==> src/rtl/pipeline_hazard_ctrl_pkg.sv <==
// Shared encodings for the fetch/decode hazard and interrupt controller.
package pipeline_hazard_ctrl_pkg;

    typedef enum logic [2:0] {
        S_NORMAL    = 3'd0,
        S_HALT      = 3'd1,
        S_INTERRUPT = 3'd2,
        S_STALL_F   = 3'd3,
        S_STALL_D   = 3'd4,
        S_RETURN    = 3'd5
    } state_t;

    localparam logic [2:0] PC_HOLD     = 3'b000;
    localparam logic [2:0] PC_INC      = 3'b001;
    localparam logic [2:0] PC_LOAD_INT = 3'b010;

    localparam logic [31:0] INT_OPCODE_DEF = 32'h0000_0042;

endpackage

==> src/rtl/pipeline_hazard_ctrl_irq_arbiter.sv <==
// Fixed-priority interrupt arbiter: lowest unmasked pending index wins.
module irq_arbiter #(
    parameter int PC_WIDTH   = 14,
    parameter int NUM_IRQ    = 4,
    parameter int VEC_STRIDE = 4
) (
    input  logic [NUM_IRQ-1:0]  pending,
    input  logic [NUM_IRQ-1:0]  mask,
    input  logic [PC_WIDTH-1:0] base,
    output logic                valid,
    output logic [NUM_IRQ-1:0]  grant,
    output logic [PC_WIDTH-1:0] vec
);

    logic [NUM_IRQ-1:0] req;
    logic [3:0]         idx;

    assign req = pending & ~mask;

    // Scan downward so the lowest requesting index is the last one kept.
    always_comb begin
        valid = 1'b0;
        grant = '0;
        idx   = '0;
        for (int i = NUM_IRQ - 1; i >= 0; i--) begin
            if (req[i]) begin
                valid    = 1'b1;
                grant    = '0;
                grant[i] = 1'b1;
                idx      = 4'(i);
            end
        end
    end

    assign vec = PC_WIDTH'(32'(base) + 32'(idx) * 32'(VEC_STRIDE));

endmodule

==> src/rtl/pipeline_hazard_ctrl.sv <==
// Front-end hazard controller: arbitrates return, halt, stalls and
// latched prioritised interrupts into stall / PC-load / inject controls.
module pipeline_hazard_ctrl
    import pipeline_hazard_ctrl_pkg::*;
#(
    parameter int PC_WIDTH   = 14,
    parameter int INST_WIDTH = 32,
    parameter int NUM_IRQ    = 4,
    parameter int VEC_STRIDE = 4,
    parameter int RET_DRAIN  = 4,
    parameter logic [INST_WIDTH-1:0] INT_OPCODE = INST_WIDTH'(INT_OPCODE_DEF)
) (
    input  logic                  clock,
    input  logic                  reset_n,
    input  logic                  return_req,
    input  logic                  halt,
    input  logic                  fetch_stl_req,
    input  logic                  dec_stl_req,
    input  logic [NUM_IRQ-1:0]    irq,
    input  logic [NUM_IRQ-1:0]    irq_mask,
    input  logic [PC_WIDTH-1:0]   irq_vector_base,
    output logic                  stall_fetch,
    output logic                  stall_decode,
    output logic [2:0]            prog_cntr_load_sel,
    output logic                  inst_word_sel,
    output logic [INST_WIDTH-1:0] new_inst_word,
    output logic [PC_WIDTH-1:0]   prog_cntr_int_addr,
    output logic [NUM_IRQ-1:0]    irq_ack,
    output logic                  in_service,
    output logic [2:0]            state
);

    localparam int SH = INST_WIDTH - PC_WIDTH;

    state_t              st;
    logic [NUM_IRQ-1:0]  pending;
    logic [NUM_IRQ-1:0]  irq_q;
    logic [NUM_IRQ-1:0]  rise;
    logic [NUM_IRQ-1:0]  grant;
    logic [NUM_IRQ-1:0]  ack_nxt;
    logic                valid;
    logic                elig;
    logic                any_req;
    logic                take;
    logic [PC_WIDTH-1:0] vec;
    logic [INST_WIDTH-1:0] int_word;
    logic [3:0]          drain;

    irq_arbiter #(
        .PC_WIDTH  (PC_WIDTH),
        .NUM_IRQ   (NUM_IRQ),
        .VEC_STRIDE(VEC_STRIDE)
    ) u_arb (
        .pending(pending),
        .mask   (irq_mask),
        .base   (irq_vector_base),
        .valid  (valid),
        .grant  (grant),
        .vec    (vec)
    );

    assign elig     = valid & ~in_service;
    assign rise     = irq & ~irq_q;
    assign any_req  = return_req | halt | fetch_stl_req | dec_stl_req;
    assign int_word = INT_OPCODE | {vec, {SH{1'b0}}};
    assign ack_nxt  = take ? grant : '0;
    assign state    = st;

    // Decoded requests outrank interrupts in NORMAL; pending is kept.
    always_comb begin
        take = 1'b0;
        case (st)
            S_NORMAL:                    take = elig & ~any_req;
            S_HALT, S_STALL_F, S_STALL_D: take = elig;
            default:                     take = 1'b0;
        endcase
    end

    always_ff @(negedge clock) begin
        if (!reset_n) begin
            st                 <= S_NORMAL;
            stall_fetch        <= 1'b0;
            stall_decode       <= 1'b0;
            prog_cntr_load_sel <= PC_INC;
            inst_word_sel      <= 1'b0;
            new_inst_word      <= '0;
            prog_cntr_int_addr <= '0;
            irq_ack            <= '0;
            in_service         <= 1'b0;
            pending            <= '0;
            irq_q              <= '0;
            drain              <= '0;
        end else begin
            irq_q   <= irq;
            pending <= (pending & ~ack_nxt) | rise;
            irq_ack <= ack_nxt;

            st                 <= S_NORMAL;
            stall_fetch        <= 1'b0;
            stall_decode       <= 1'b0;
            prog_cntr_load_sel <= PC_INC;
            inst_word_sel      <= 1'b0;
            new_inst_word      <= '0;
            prog_cntr_int_addr <= '0;

            if (take) begin
                st                 <= S_INTERRUPT;
                stall_fetch        <= 1'b1;
                prog_cntr_load_sel <= (st == S_NORMAL) ? PC_HOLD : PC_LOAD_INT;
                inst_word_sel      <= 1'b1;
                new_inst_word      <= int_word;
                prog_cntr_int_addr <= vec;
                in_service         <= 1'b1;
            end else begin
                case (st)
                    S_NORMAL: begin
                        if (return_req) begin
                            st                 <= S_RETURN;
                            stall_fetch        <= 1'b1;
                            prog_cntr_load_sel <= PC_HOLD;
                            inst_word_sel      <= 1'b1;
                            drain              <= 4'(RET_DRAIN - 1);
                        end else if (halt) begin
                            st                 <= S_HALT;
                            stall_fetch        <= 1'b1;
                            stall_decode       <= 1'b1;
                            prog_cntr_load_sel <= PC_HOLD;
                            inst_word_sel      <= 1'b1;
                        end else if (fetch_stl_req) begin
                            st            <= S_STALL_F;
                            stall_fetch   <= 1'b1;
                            inst_word_sel <= 1'b1;
                        end else if (dec_stl_req) begin
                            st                 <= S_STALL_D;
                            stall_fetch        <= 1'b1;
                            prog_cntr_load_sel <= PC_HOLD;
                            inst_word_sel      <= 1'b1;
                        end
                    end
                    S_HALT: begin
                        st                 <= S_HALT;
                        stall_fetch        <= 1'b1;
                        stall_decode       <= 1'b1;
                        prog_cntr_load_sel <= PC_HOLD;
                        inst_word_sel      <= 1'b1;
                    end
                    S_RETURN: begin
                        if (drain != 4'd0) begin
                            st            <= S_RETURN;
                            stall_fetch   <= 1'b1;
                            inst_word_sel <= 1'b1;
                            drain         <= drain - 4'd1;
                        end else begin
                            in_service <= 1'b0;
                        end
                    end
                    default: ;
                endcase
            end
        end
    end

endmodule

==> config.mk <==
export PLATFORM = ihp-sg13g2
export DESIGN_NAME = pipeline_hazard_ctrl
export DESIGN_NICKNAME = d
export VERILOG_FILES = /design/src/rtl/pipeline_hazard_ctrl_pkg.sv /design/src/rtl/pipeline_hazard_ctrl_irq_arbiter.sv /design/src/rtl/pipeline_hazard_ctrl.sv
export SDC_FILE = /design/constraint.sdc
export NUM_CORES = 1
export LEC_CHECK = 0
export ABC_AREA = 1
export BUFFER_PORTS_ARGS = -buffer_cell sg13g2_buf_4
export CORE_UTILIZATION = 51
export CTS_BUF_LIST = sg13g2_buf_4 sg13g2_buf_8
export DETAILED_ROUTE_END_ITERATION = 10
export PLACE_DENSITY = 0.93
export SLEW_MARGIN = 20
export SYNTH_ARGS = -nofsm -noshare
export SYNTH_HDL_FRONTEND = slang
export SYNTH_HIERARCHICAL = 1
export SYNTH_SLANG_ARGS = --single-unit
==> constraint.sdc <==
create_clock -name clock -period 1.9 [get_ports clock]
set_input_delay 0.19 -clock clock [delete_from_list [all_inputs] [get_ports clock]]
set_output_delay 0.19 -clock clock [all_outputs]
set_load 0.005 [all_outputs]
==> results of run 1 <==
-- critical path: stages --
cell and delay [ps]:
buf_16 50, nor2_2 30, nor2_2 100, nand2_2 80, a21oi_2 80, nand2_2 60
nand2_2 30, nand3_1 100, nor3_2 110, nand3_1 140, nor3_2 150, xor2_1 150
nor2b_2 110
-- registers in the layout, summed over array words and instances, names as in the netlist --
name / cells
drain: 4
in_service: 1
inst_word_sel: 1
irq_ack: 4
irq_q: 4
new_inst_word: 1
pending: 4
prog_cntr_int_addr: 14
prog_cntr_load_sel: 2
stall_decode: 1
state: 3
-- logic make-up after synthesis --
group | count (synthesis) | synth area share, %
and+or+nand+nor | 107 | 25.1
other | 2 | 0.385
DFF | 39 | 50.7
xor gates and xnor gates | 7 | 2.70
AOI/OAI and AO/OA | 27 | 6.74
buffers and inverters | 78 | 14.4
-- per-layer routing --
| layer | track usage (%) | wire length, um | up-vias |
|---|---|---|---|
| Metal1 | - | - | 1104 |
| Metal5 | 0 | 0 | - |
| Metal2 | 24.1 | 5110 | 841 |
| Metal3 | 10.7 | 3070 | 76 |
| Metal4 | 0 | 387 | 0 |
-- path summary, 6_finish.rpt --
kind                            depth (start not counted)  slack [ps]                           endpoint
worst max-delay path                                   13        -340  prog_cntr_int_addr[12]$_SDFF_NN0_
worst min-delay path                                    2         280              drain[3]$_SDFFE_NN0P_
worst max register to register                         13         400  prog_cntr_int_addr[12]$_SDFF_NN0_
worst min register to register                          2         280              drain[3]$_SDFFE_NN0P_
-- cell type report --
class	instances	area share, %
clock inverters	40	3.81
inverters	39	4.25
multi-input cells	141	23.3
clock buffers	9	2.28
tie cells	56	7.10
repair buffers	117	25.8
flip-flops and latches	39	33.4
-- stage by stage --
step	setup WS (ps)	instance area [um^2]
global placement	-497	5220
global route	-443	5720
floorplan	-549	4200
finish	-338	5720
CTS	-332	5660
detailed placement	-559	5220
-- synth_stat cells, drive strengths merged (3+ instances only) --
cell type and count:
o21ai 8, a21oi 18, xor2 4, nor3 6
nand2b 5, dfrbpq 39, nor2b 16, xnor2 3
inv 40, buf 38, nand2 40, nor2 26
nand3 14
-- power groups by stage --
stage               registers (mW)  clock network (mW)  logic [mW]
global placement              1.32              0.0897       0.504
floorplan                     1.31              0.0897       0.278
finish                        1.32               0.557       0.551
detailed placement            1.33              0.0897       0.528
global route                  1.33               0.630       0.610
CTS                           1.32               0.556       0.539
-- what timing repair did --
action                                  4_1_cts  5_1_grt
endpoints found under the setup margin        8       18
resized for setup                             7        6
pin swaps                                    13       13
setup buffers                                10        5
==> impl_metrics.toml, run 1 <==
[route]
wl_um = 8570
dr.first_iter.drc_count = 118
first_pass_iters = 4
wire_per_inst_um = 19.4
routed-via-count = 2021
avgViaCountPerCell = 4.58
ant_nets = 0
post-route-drc-count = 0

[finish]
final-instance-count-excl-fill = 441
finalCoreUtilization_pct = 80.5
commonest_non_fill_non_tap_cells_in_the_layout = "buf_4 (77), inv_1 (74), buf_1 (43)"
fillers = 271
num_antenna_cells = 0
fraction_of_final_layout_cells_with_drive_strength_greater_than_1_pct = 27.7
syn2layout_area_growth_pct = 51.8
area_of_the_multi_input_gates_um2 = 1340
seqCellArea_um2 = 1910
final_common_cell = "buf_4"
num-nets-final = 470

[timing]
worstMarginPinSlew_ps = 264
finalClockSkew_ps = 17.2
slew-limit-headroom_pct = 89.5
setup_violations = 8
worst_hold_slack_ps = 278
finalHoldViolations = 0
setup-tns-final_ps = -1720
maxSlewViolCount = 0
postLayoutSetupSlackWorst_ps = -338
max_fanout_violation_count = 0
rsz0062_at_grt = "true"

[floorplanning]
start_util_pct = 53.0
floorplan.die.width_um = 121
well_tap_cells = 0
fp.coreArea_um2 = 7110
die_area_um2 = 14600
row_count = 22
io_pins = 88
die_h_um = 121

[clocking]
cts_made_buffers = 9
ctsHtreeMaxLevel = 3
worstSkewPairLatency_ps = 230
cts.reportedPaths.clkPinSlew_ps = 30
num_clock_sinks = 39
ctsRootBufferMaster = "buf_4"
maximum_number_of_buffers_from_clock_root_to_sink = 2
cts-hold-fix-buffers = 0
clock_tree_from_tritoncts = "built"

[grt]
grt_pass1_wl_um = 13100
grt_pass1_vias = 2032
grt_antenna_before_repair = 0
grtUsageTotal_pct = 8.30
gr-total-overflow = 0
grt_start_max_net_pins = 9

[worst_setup_path]
cp-end-kind = "flop"
worst-endpoint-arrival_ps = 1390
timing.critical_path.from_type = "input pin"
reg2reg_start = "pending[1]$_SDFF_NN0_"
critPathKind = "input pin to flop"
crit_path_start = "irq_mask[0]"
worst_ep_required_time_ps = 1060
worst-path-max-fanout = 5

[yosys]
mappedNetlistArea_um2 = 3770
yosys-top-cells-area = "dfrbpq_1 (51%), buf_1 (7.1%), nand2_1 (6.5%), inv_1 (5.5%), a21oi_1 (4.1%)"
synth.top_cell.area_share_pct = 50.7
ys_ff_latch = 39
synth_largest_area_cell = "dfrbpq_1"
syn-mean-instance-area_um2 = 14.5
count_of_distinct_cell_types_in_the_synthesized_netlist = 23
synthCells = 260
seq_area_frac_synth_pct = 50.7
ys.warnings.count = 4
synth_ff_type = "dfrbpq_1"

[run_status]
run_status = "finished, violations left"
violations_in_the_final_reports = "setup timing"

[pwr]
power_density_nw_per_um2 = 424
swShare_pct = 26.2
power_frac_clock_pct = 23.0
net-switching-power_mw = 0.637
cellInternalPower_mw = 1.79
leakage_nw = 137
design_power_total_mw = 2.43
combinationalPowerShare_pct = 22.7
vdd_ir_drop_max_mv = 2.89
part_of_the_power_in_registers_pct = 54.3

[hold_path]
holdCritStartpoint = "drain[3]$_SDFFE_NN0P_"
hold_path_class = "flop to flop"

[run]
timing.max_cap.violations = 0

[placement]
numPlacedInstances = 387
buffer_ports.inserted = 70
routabilityCongestion = 0.508
hpwl_um = 6700
No activity file was read; power rests on OpenSTA's default activity.
==> run 2, diff against run 1 <==
CORE_UTILIZATION = 50   (was 51)
PLACE_DENSITY = 0.92   (was 0.93)
RECOVER_POWER = 100   (was not set)
SYNTH_HIERARCHICAL = not set   (was 1)
==> run 2 against run 1 <==
Global-route usage grew 3.4 points. Power grew 13%. Register-to-register slack lost 210 ps. Sequential share of layout area shrank 2.7 points. Critical path depth is the same. Synthesized cell count shrank 6.9%. Combinational power grew 43%. Critical endpoint is now prog_cntr_int_addr[11]$_SDFF_NN0_. Final area grew 8.7%. The flow still finishes with violations (setup timing). Critical path type unchanged. Clock power grew 14%.
==> impl_metrics.toml, run 2 <==
[yosys]
count_of_distinct_cell_types_in_the_synthesized_netlist = 28
yosysMostFrequentCell = "dfrbpq_1"
synth.top_cell.area_share_pct = 53.9
mappedNetlistArea_um2 = 3550
post_synth_and_or_nand_nor_area_fraction_pct = 22.6
synth_ff_type = "dfrbpq_1"
ys.warnings.count = 1
seq_area_frac_synth_pct = 53.9
yosys-top-cells-count = "dfrbpq_1 (39), buf_1 (35), inv_1 (35), nor2_1 (28), nand2_1 (23)"
synthCells = 242
syn-mean-instance-area_um2 = 14.7
synth.mux.area_fraction_pct = 0
synth_largest_area_cell = "dfrbpq_1"
synth_xor_xnor_area_share_pct = 0
yosys-top-cells-area = "dfrbpq_1 (54%), buf_1 (7.2%), nor2_1 (5.7%), inv_1 (5.4%), nand2_1 (4.7%)"
ys_ff_latch = 39
synth_comb_area_leader = "simple AND/OR/NAND/NOR gates"
synth_compound_area_share_pct = 9.11

[clocking]
ctsRootBufferMaster = "buf_4"
worstSkewPairLatency_ps = 270
maximum_number_of_buffers_from_clock_root_to_sink = 2
cts_made_buffers = 9
num_clock_sinks = 39
ctsHtreeMaxLevel = 3
clock_tree_from_tritoncts = "built"
cts.reportedPaths.clkPinSlew_ps = 60

[finish]
final-instance-count-excl-fill = 472
num-nets-final = 501
num_antenna_cells = 0
syn2layout_area_growth_pct = 75.4
final_common_cell = "buf_1"
fraction_of_final_layout_cells_with_drive_strength_greater_than_1_pct = 23.1
fillers = 123
largest_register = "prog_cntr_int_addr"
largest_register_ff_count = 14
layout.cell_area.non_filler_um2 = 6220
commonest_non_fill_non_tap_cells_in_the_layout = "buf_1 (81), inv_1 (68), dfrbpq_1 (39), tiehi (39), dlygate4sd2_1 (34)"
finalCoreUtilization_pct = 93.8

[grt]
gr-total-overflow = 0
grt_start_max_net_pins = 9
grtUsageTotal_pct = 11.7
grt_antenna_before_repair = 0
grt_pass1_wl_um = 17500
grt_pass1_vias = 2338

[timing]
finalClockSkew_ps = 46.0
worstMarginPinSlew_ps = 443
maxSlewViolCount = 0
slew-limit-headroom_pct = 82.3
postLayoutSetupSlackWorst_ps = -544
rsz0062_at_grt = "true"
finalHoldViolations = 0
setup_violations = 31
max_fanout_violation_count = 0
worst_hold_slack_ps = 280

[worst_setup_path]
crit_path_cell_trace = "buf_16 > inv_8 > nand2_2 > o21ai_1 > nand2_2 > nor2_2 > a21oi_2 > nor3_2 > nand4_1 > nor3_2 > buf_1 > o21ai_1 > nor2_1"
critPathSlowestCell = "nand4_1"
slowest_stage_delay_on_critical_path_ps = 230
worst-endpoint-arrival_ps = 1600
cp-end-kind = "flop"
worst_ep_required_time_ps = 1060
worst-path-buf-inv = 3
critical-path-top-delay-family = "simple AND/OR/NAND/NOR gates"
timing.critical_path.from_type = "input pin"
critPathKind = "input pin to flop"
worst-path-max-fanout = 3

[floorplanning]
well_tap_cells = 0
io_pins = 88
start_util_pct = 53.5
row_count = 21
fp.coreArea_um2 = 6630
floorplan.die.width_um = 119
die_area_um2 = 14200
die_h_um = 119

[placement]
hpwl_um = 6310
buffer_ports.inserted = 70
placed_area_um2 = 5070
numPlacedInstances = 370
routabilityCongestion = 0.483

[pwr]
power_density_nw_per_um2 = 441
leakage_nw = 95.4
vdd_ir_drop_max_mv = 6.00
design_power_total_mw = 2.74

[route]
metal3WireLength_um = 5190
post-route-drc-count = 0
avgViaCountPerCell = 6.05
wl_um = 15100
ant_nets = 0
dr.first_iter.drc_count = 293
detailroute.wirelength.metal4_um = 2720
wire_per_inst_um = 31.9
first_pass_iters = 5
routed-via-count = 2856
metal2_wirelength_um = 7110

[run]
timing.max_cap.violations = 0

[hold_path]
hold_path_class = "flop to flop"

[run_status]
run_status = "finished, violations left"
violations_in_the_final_reports = "setup timing"
[run 2: changes by cell type after synthesis, moves of 6 or more]
| cell | change |
|---|---|
| nand2_1 | -11 |
| nor3_1 | +6 |
| nor2_1 | +9 |
| nand3_1 | -8 |
| nor2b_2 | -7 |
[run 2: worst paths after layout]
kind	cells after the start	endpoint	slack, ps	start
min	1	pending[2]$_SDFF_NN0_	280	irq_q[2]$_SDFF_NN0_
max	13	prog_cntr_int_addr[11]$_SDFF_NN0_	-540	irq_mask[2]
max reg2reg	13	prog_cntr_int_addr[11]$_SDFF_NN0_	190	pending[3]$_SDFF_NN0_
min reg2reg	1	pending[2]$_SDFF_NN0_	280	irq_q[2]$_SDFF_NN0_
[run 2: cells by family (layout without fill, tap and decap cells)]
kind of cell           count (synthesis)  in the layout
AND/OR/NAND/NOR                       93             93
other                                  2             56
flip-flops                            39             39
buffers and inverters                 75            251
AO/OA/AOI/OAI                         33             33
[run 2: power breakdown]
group / internal (mW) / total (mW) / switching [mW]
Sequential: 1.27 / 1.32 / 0.0512
Clock: 0.242 / 0.635 / 0.393
Combinational: 0.377 / 0.789 / 0.412
[run 2: metrics by stage]
| step | setup slack [ps] | TNS (ps) |
|---|---|---|
| global placement | -436 | -10210 |
| finish | -544 | -11810 |
| global route | -604 | -13510 |
| floorplan | -395 | -6410 |
| CTS | -329 | -5390 |
| detailed placement | -551 | -11420 |
[run 2: routing by layer]
metal	vias up	share of wire, %	GRT usage, %
Metal1	1167	-	-
Metal2	1346	47	32.6
Metal3	333	34	14.1
Metal4	10	18	2.61
Metal5	-	0.31	0
[run 2: timing repair]
action | in CTS | in global routing
resized for setup | 32 | 31
setup endpoints to repair | 30 | 31
gates cloned | 0 | 0
hold buffers | 0 | 0
pin swaps | 12 | 22
setup buffers | 37 | 37
[run 2: layout make-up]
cell class                 count  area [um^2]  area share (%)
inverter                      38          276            4.44
tie                           56          406            6.54
sequential                    39         1910            30.7
clock inverter                40          218            3.50
timing repair buffer         164         1990            32.0
multi-input combinational    126         1290            20.7
clock buffer                   9          131            2.10
==> run 3, diff against run 2 <==
SETUP_SLACK_MARGIN = 0.05   (was not set)
==> run 3 against run 2 <==
The flow still finishes with violations (setup timing). Worst setup slack better by 60 ps. Power is 1.7% higher. First-iteration DRC count is 23% higher. Critical path depth is 1 higher. Sequential share of layout area is 0.20 points lower. Die area stayed put. Cell count is 1.1% lower. Non-clock buffer count is 5 lower. Combinational power is 2% higher. Sequential cell count stayed put. Largest cell class unchanged.
==> impl_metrics.toml, run 3 (synthesis results as in run 2) <==
[floorplanning]
io_pins = 88
start_util_pct = 53.5
die_h_um = 119
well_tap_cells = 0
row_count = 21
floorplan.die.width_um = 119
fp.coreArea_um2 = 6630
die_area_um2 = 14200

[worst_setup_path]
worst-path-max-fanout = 3
timing.critical_path.from_type = "input pin"
cp-end-kind = "flop"
worst_ep_required_time_ps = 1090
critPathKind = "input pin to flop"
depth_of_the_worst_register_to_register_path = 14
worst-endpoint-arrival_ps = 1570

[route]
first_pass_iters = 5
avgViaCountPerCell = 5.95
wl_um = 15200
wire_per_inst_um = 32.6
dr.first_iter.drc_count = 359
ant_nets = 0
routed-via-count = 2780
post-route-drc-count = 0

[hold_path]
hold_depth = 1
hold_path_class = "flop to flop"

[finish]
commonest_non_fill_non_tap_cells_in_the_layout = "buf_1 (70), inv_1 (68), dfrbpq_1 (39), tiehi (39), buf_4 (31)"
largest_register = "prog_cntr_int_addr"
num_antenna_cells = 0
syn2layout_area_growth_pct = 76.6
fraction_of_final_layout_cells_with_drive_strength_greater_than_1_pct = 25.1
num-nets-final = 496
final_common_cell = "buf_1"
largest_register_ff_count = 14

[clocking]
num_clock_sinks = 39
clock_tree_from_tritoncts = "built"
cts.reportedPaths.clkPinSlew_ps = 60
cts-hold-fix-buffers = 0
maximum_number_of_buffers_from_clock_root_to_sink = 2
worstSkewPairLatency_ps = 250
ctsHtreeMaxLevel = 3
ctsRootBufferMaster = "buf_4"
cts_made_buffers = 9

[grt]
grtUsageTotal_pct = 11.8
grt_pass1_wl_um = 17800
gr-total-overflow = 0
grt_start_max_net_pins = 9
grt_antenna_before_repair = 0
grt_pass1_vias = 2413

[run_status]
violations_in_the_final_reports = "setup timing"
run_status = "finished, violations left"

[timing]
postLayoutSetupSlackWorst_ps = -485
finalClockSkew_ps = 38.4
setup_violations = 31
slew-limit-headroom_pct = 81.8
maxSlewViolCount = 0
finalHoldViolations = 0
max_fanout_violation_count = 0
worst_hold_slack_ps = 262
rsz0062_at_grt = "true"
worstMarginPinSlew_ps = 458

[placement]
routabilityCongestion = 0.482
buffer_ports.inserted = 70
hpwl_um = 6310

[pwr]
leakage_nw = 93.7
design_power_total_mw = 2.79
vdd_ir_drop_max_mv = 8.56
power_density_nw_per_um2 = 446

[run]
timing.max_cap.violations = 0
-- run 3: cell count changes in the layout (fill, tap and decap cells not counted), moves of 3 or more --
cell,change
buf_8,+3
buf_2,+4
dlygate4sd2_1,-5
buf_1,-11
dlygate4sd1_1,+4
-- run 3: area by class of cell --
| class | instances | area, um^2 |
|---|---|---|
| clock inverter | 40 | 218 |
| clock buffer | 9 | 131 |
| inverter | 38 | 276 |
| fill | 124 | 370 |
| tie | 56 | 406 |
| timing repair buffer | 159 | 2030 |
| multi-input combinational | 126 | 1290 |
| sequential | 39 | 1910 |
-- run 3: worst max-delay path, stage by stage --
cell     delay [ps]
buf_16           60
inv_8            20
nand2_2          70
o21ai_1         100
nand2_2         120
nor2_2          110
a21oi_2          60
nor3_2          110
nand4_1         180
nor3_2          140
buf_2           130
nand4_1         150
nand2_1          80
nor2b_2          40
-- run 3: stage by stage --
| step | utilization (%) | area, um^2 | instances | setup TNS, ps | worst slack [ps] |
|---|---|---|---|---|---|
| floorplan | - | 4030 | 296 | -6410 | -395 |
| global route | 94.4 | 6260 | 467 | -12400 | -498 |
| global placement | 76.5 | 5070 | 370 | -10210 | -435 |
| finish | 94.4 | 6260 | 467 | -11100 | -485 |
| CTS | 89.5 | 5930 | 452 | -5450 | -329 |
| detailed placement | 76.5 | 5070 | 370 | -11420 | -551 |
-- run 3: worst paths after layout --
kind	startpoint	to	slack, ps
setup / recovery	irq_mask[2]	prog_cntr_int_addr[13]$_SDFF_NN0_	-480
hold / removal	irq_q[3]$_SDFF_NN0_	pending[3]$_SDFF_NN0_	260
setup reg to reg	pending[3]$_SDFF_NN0_	prog_cntr_int_addr[13]$_SDFF_NN0_	210
hold reg to reg	irq_q[3]$_SDFF_NN0_	pending[3]$_SDFF_NN0_	260
-- run 3: repair_timing --
action | in CTS | in global routing
resized for setup | 34 | 37
setup endpoints to repair | 30 | 31
setup buffers | 38 | 32
pin swaps | 12 | 16
-- run 3: report_power, final --
group / total, mW / internal, mW / switching (mW)
clock network: 0.667 / 0.242 / 0.425
logic: 0.807 / 0.390 / 0.417
registers: 1.32 / 1.27 / 0.0485
total: 2.79 / 1.90 / 0.890
-- run 3: per-layer routing --
layer / part of all wire [%] / track usage [%] / vias to the layer above / routed length (um)
Metal5: 0.066 / 0 / - / 10
Metal3: 36 / 15.0 / 294 / 5430
Metal2: 47 / 32.7 / 1328 / 7210
Metal1: - / - / 1154 / -
Metal4: 17 / 1.87 / 4 / 2560
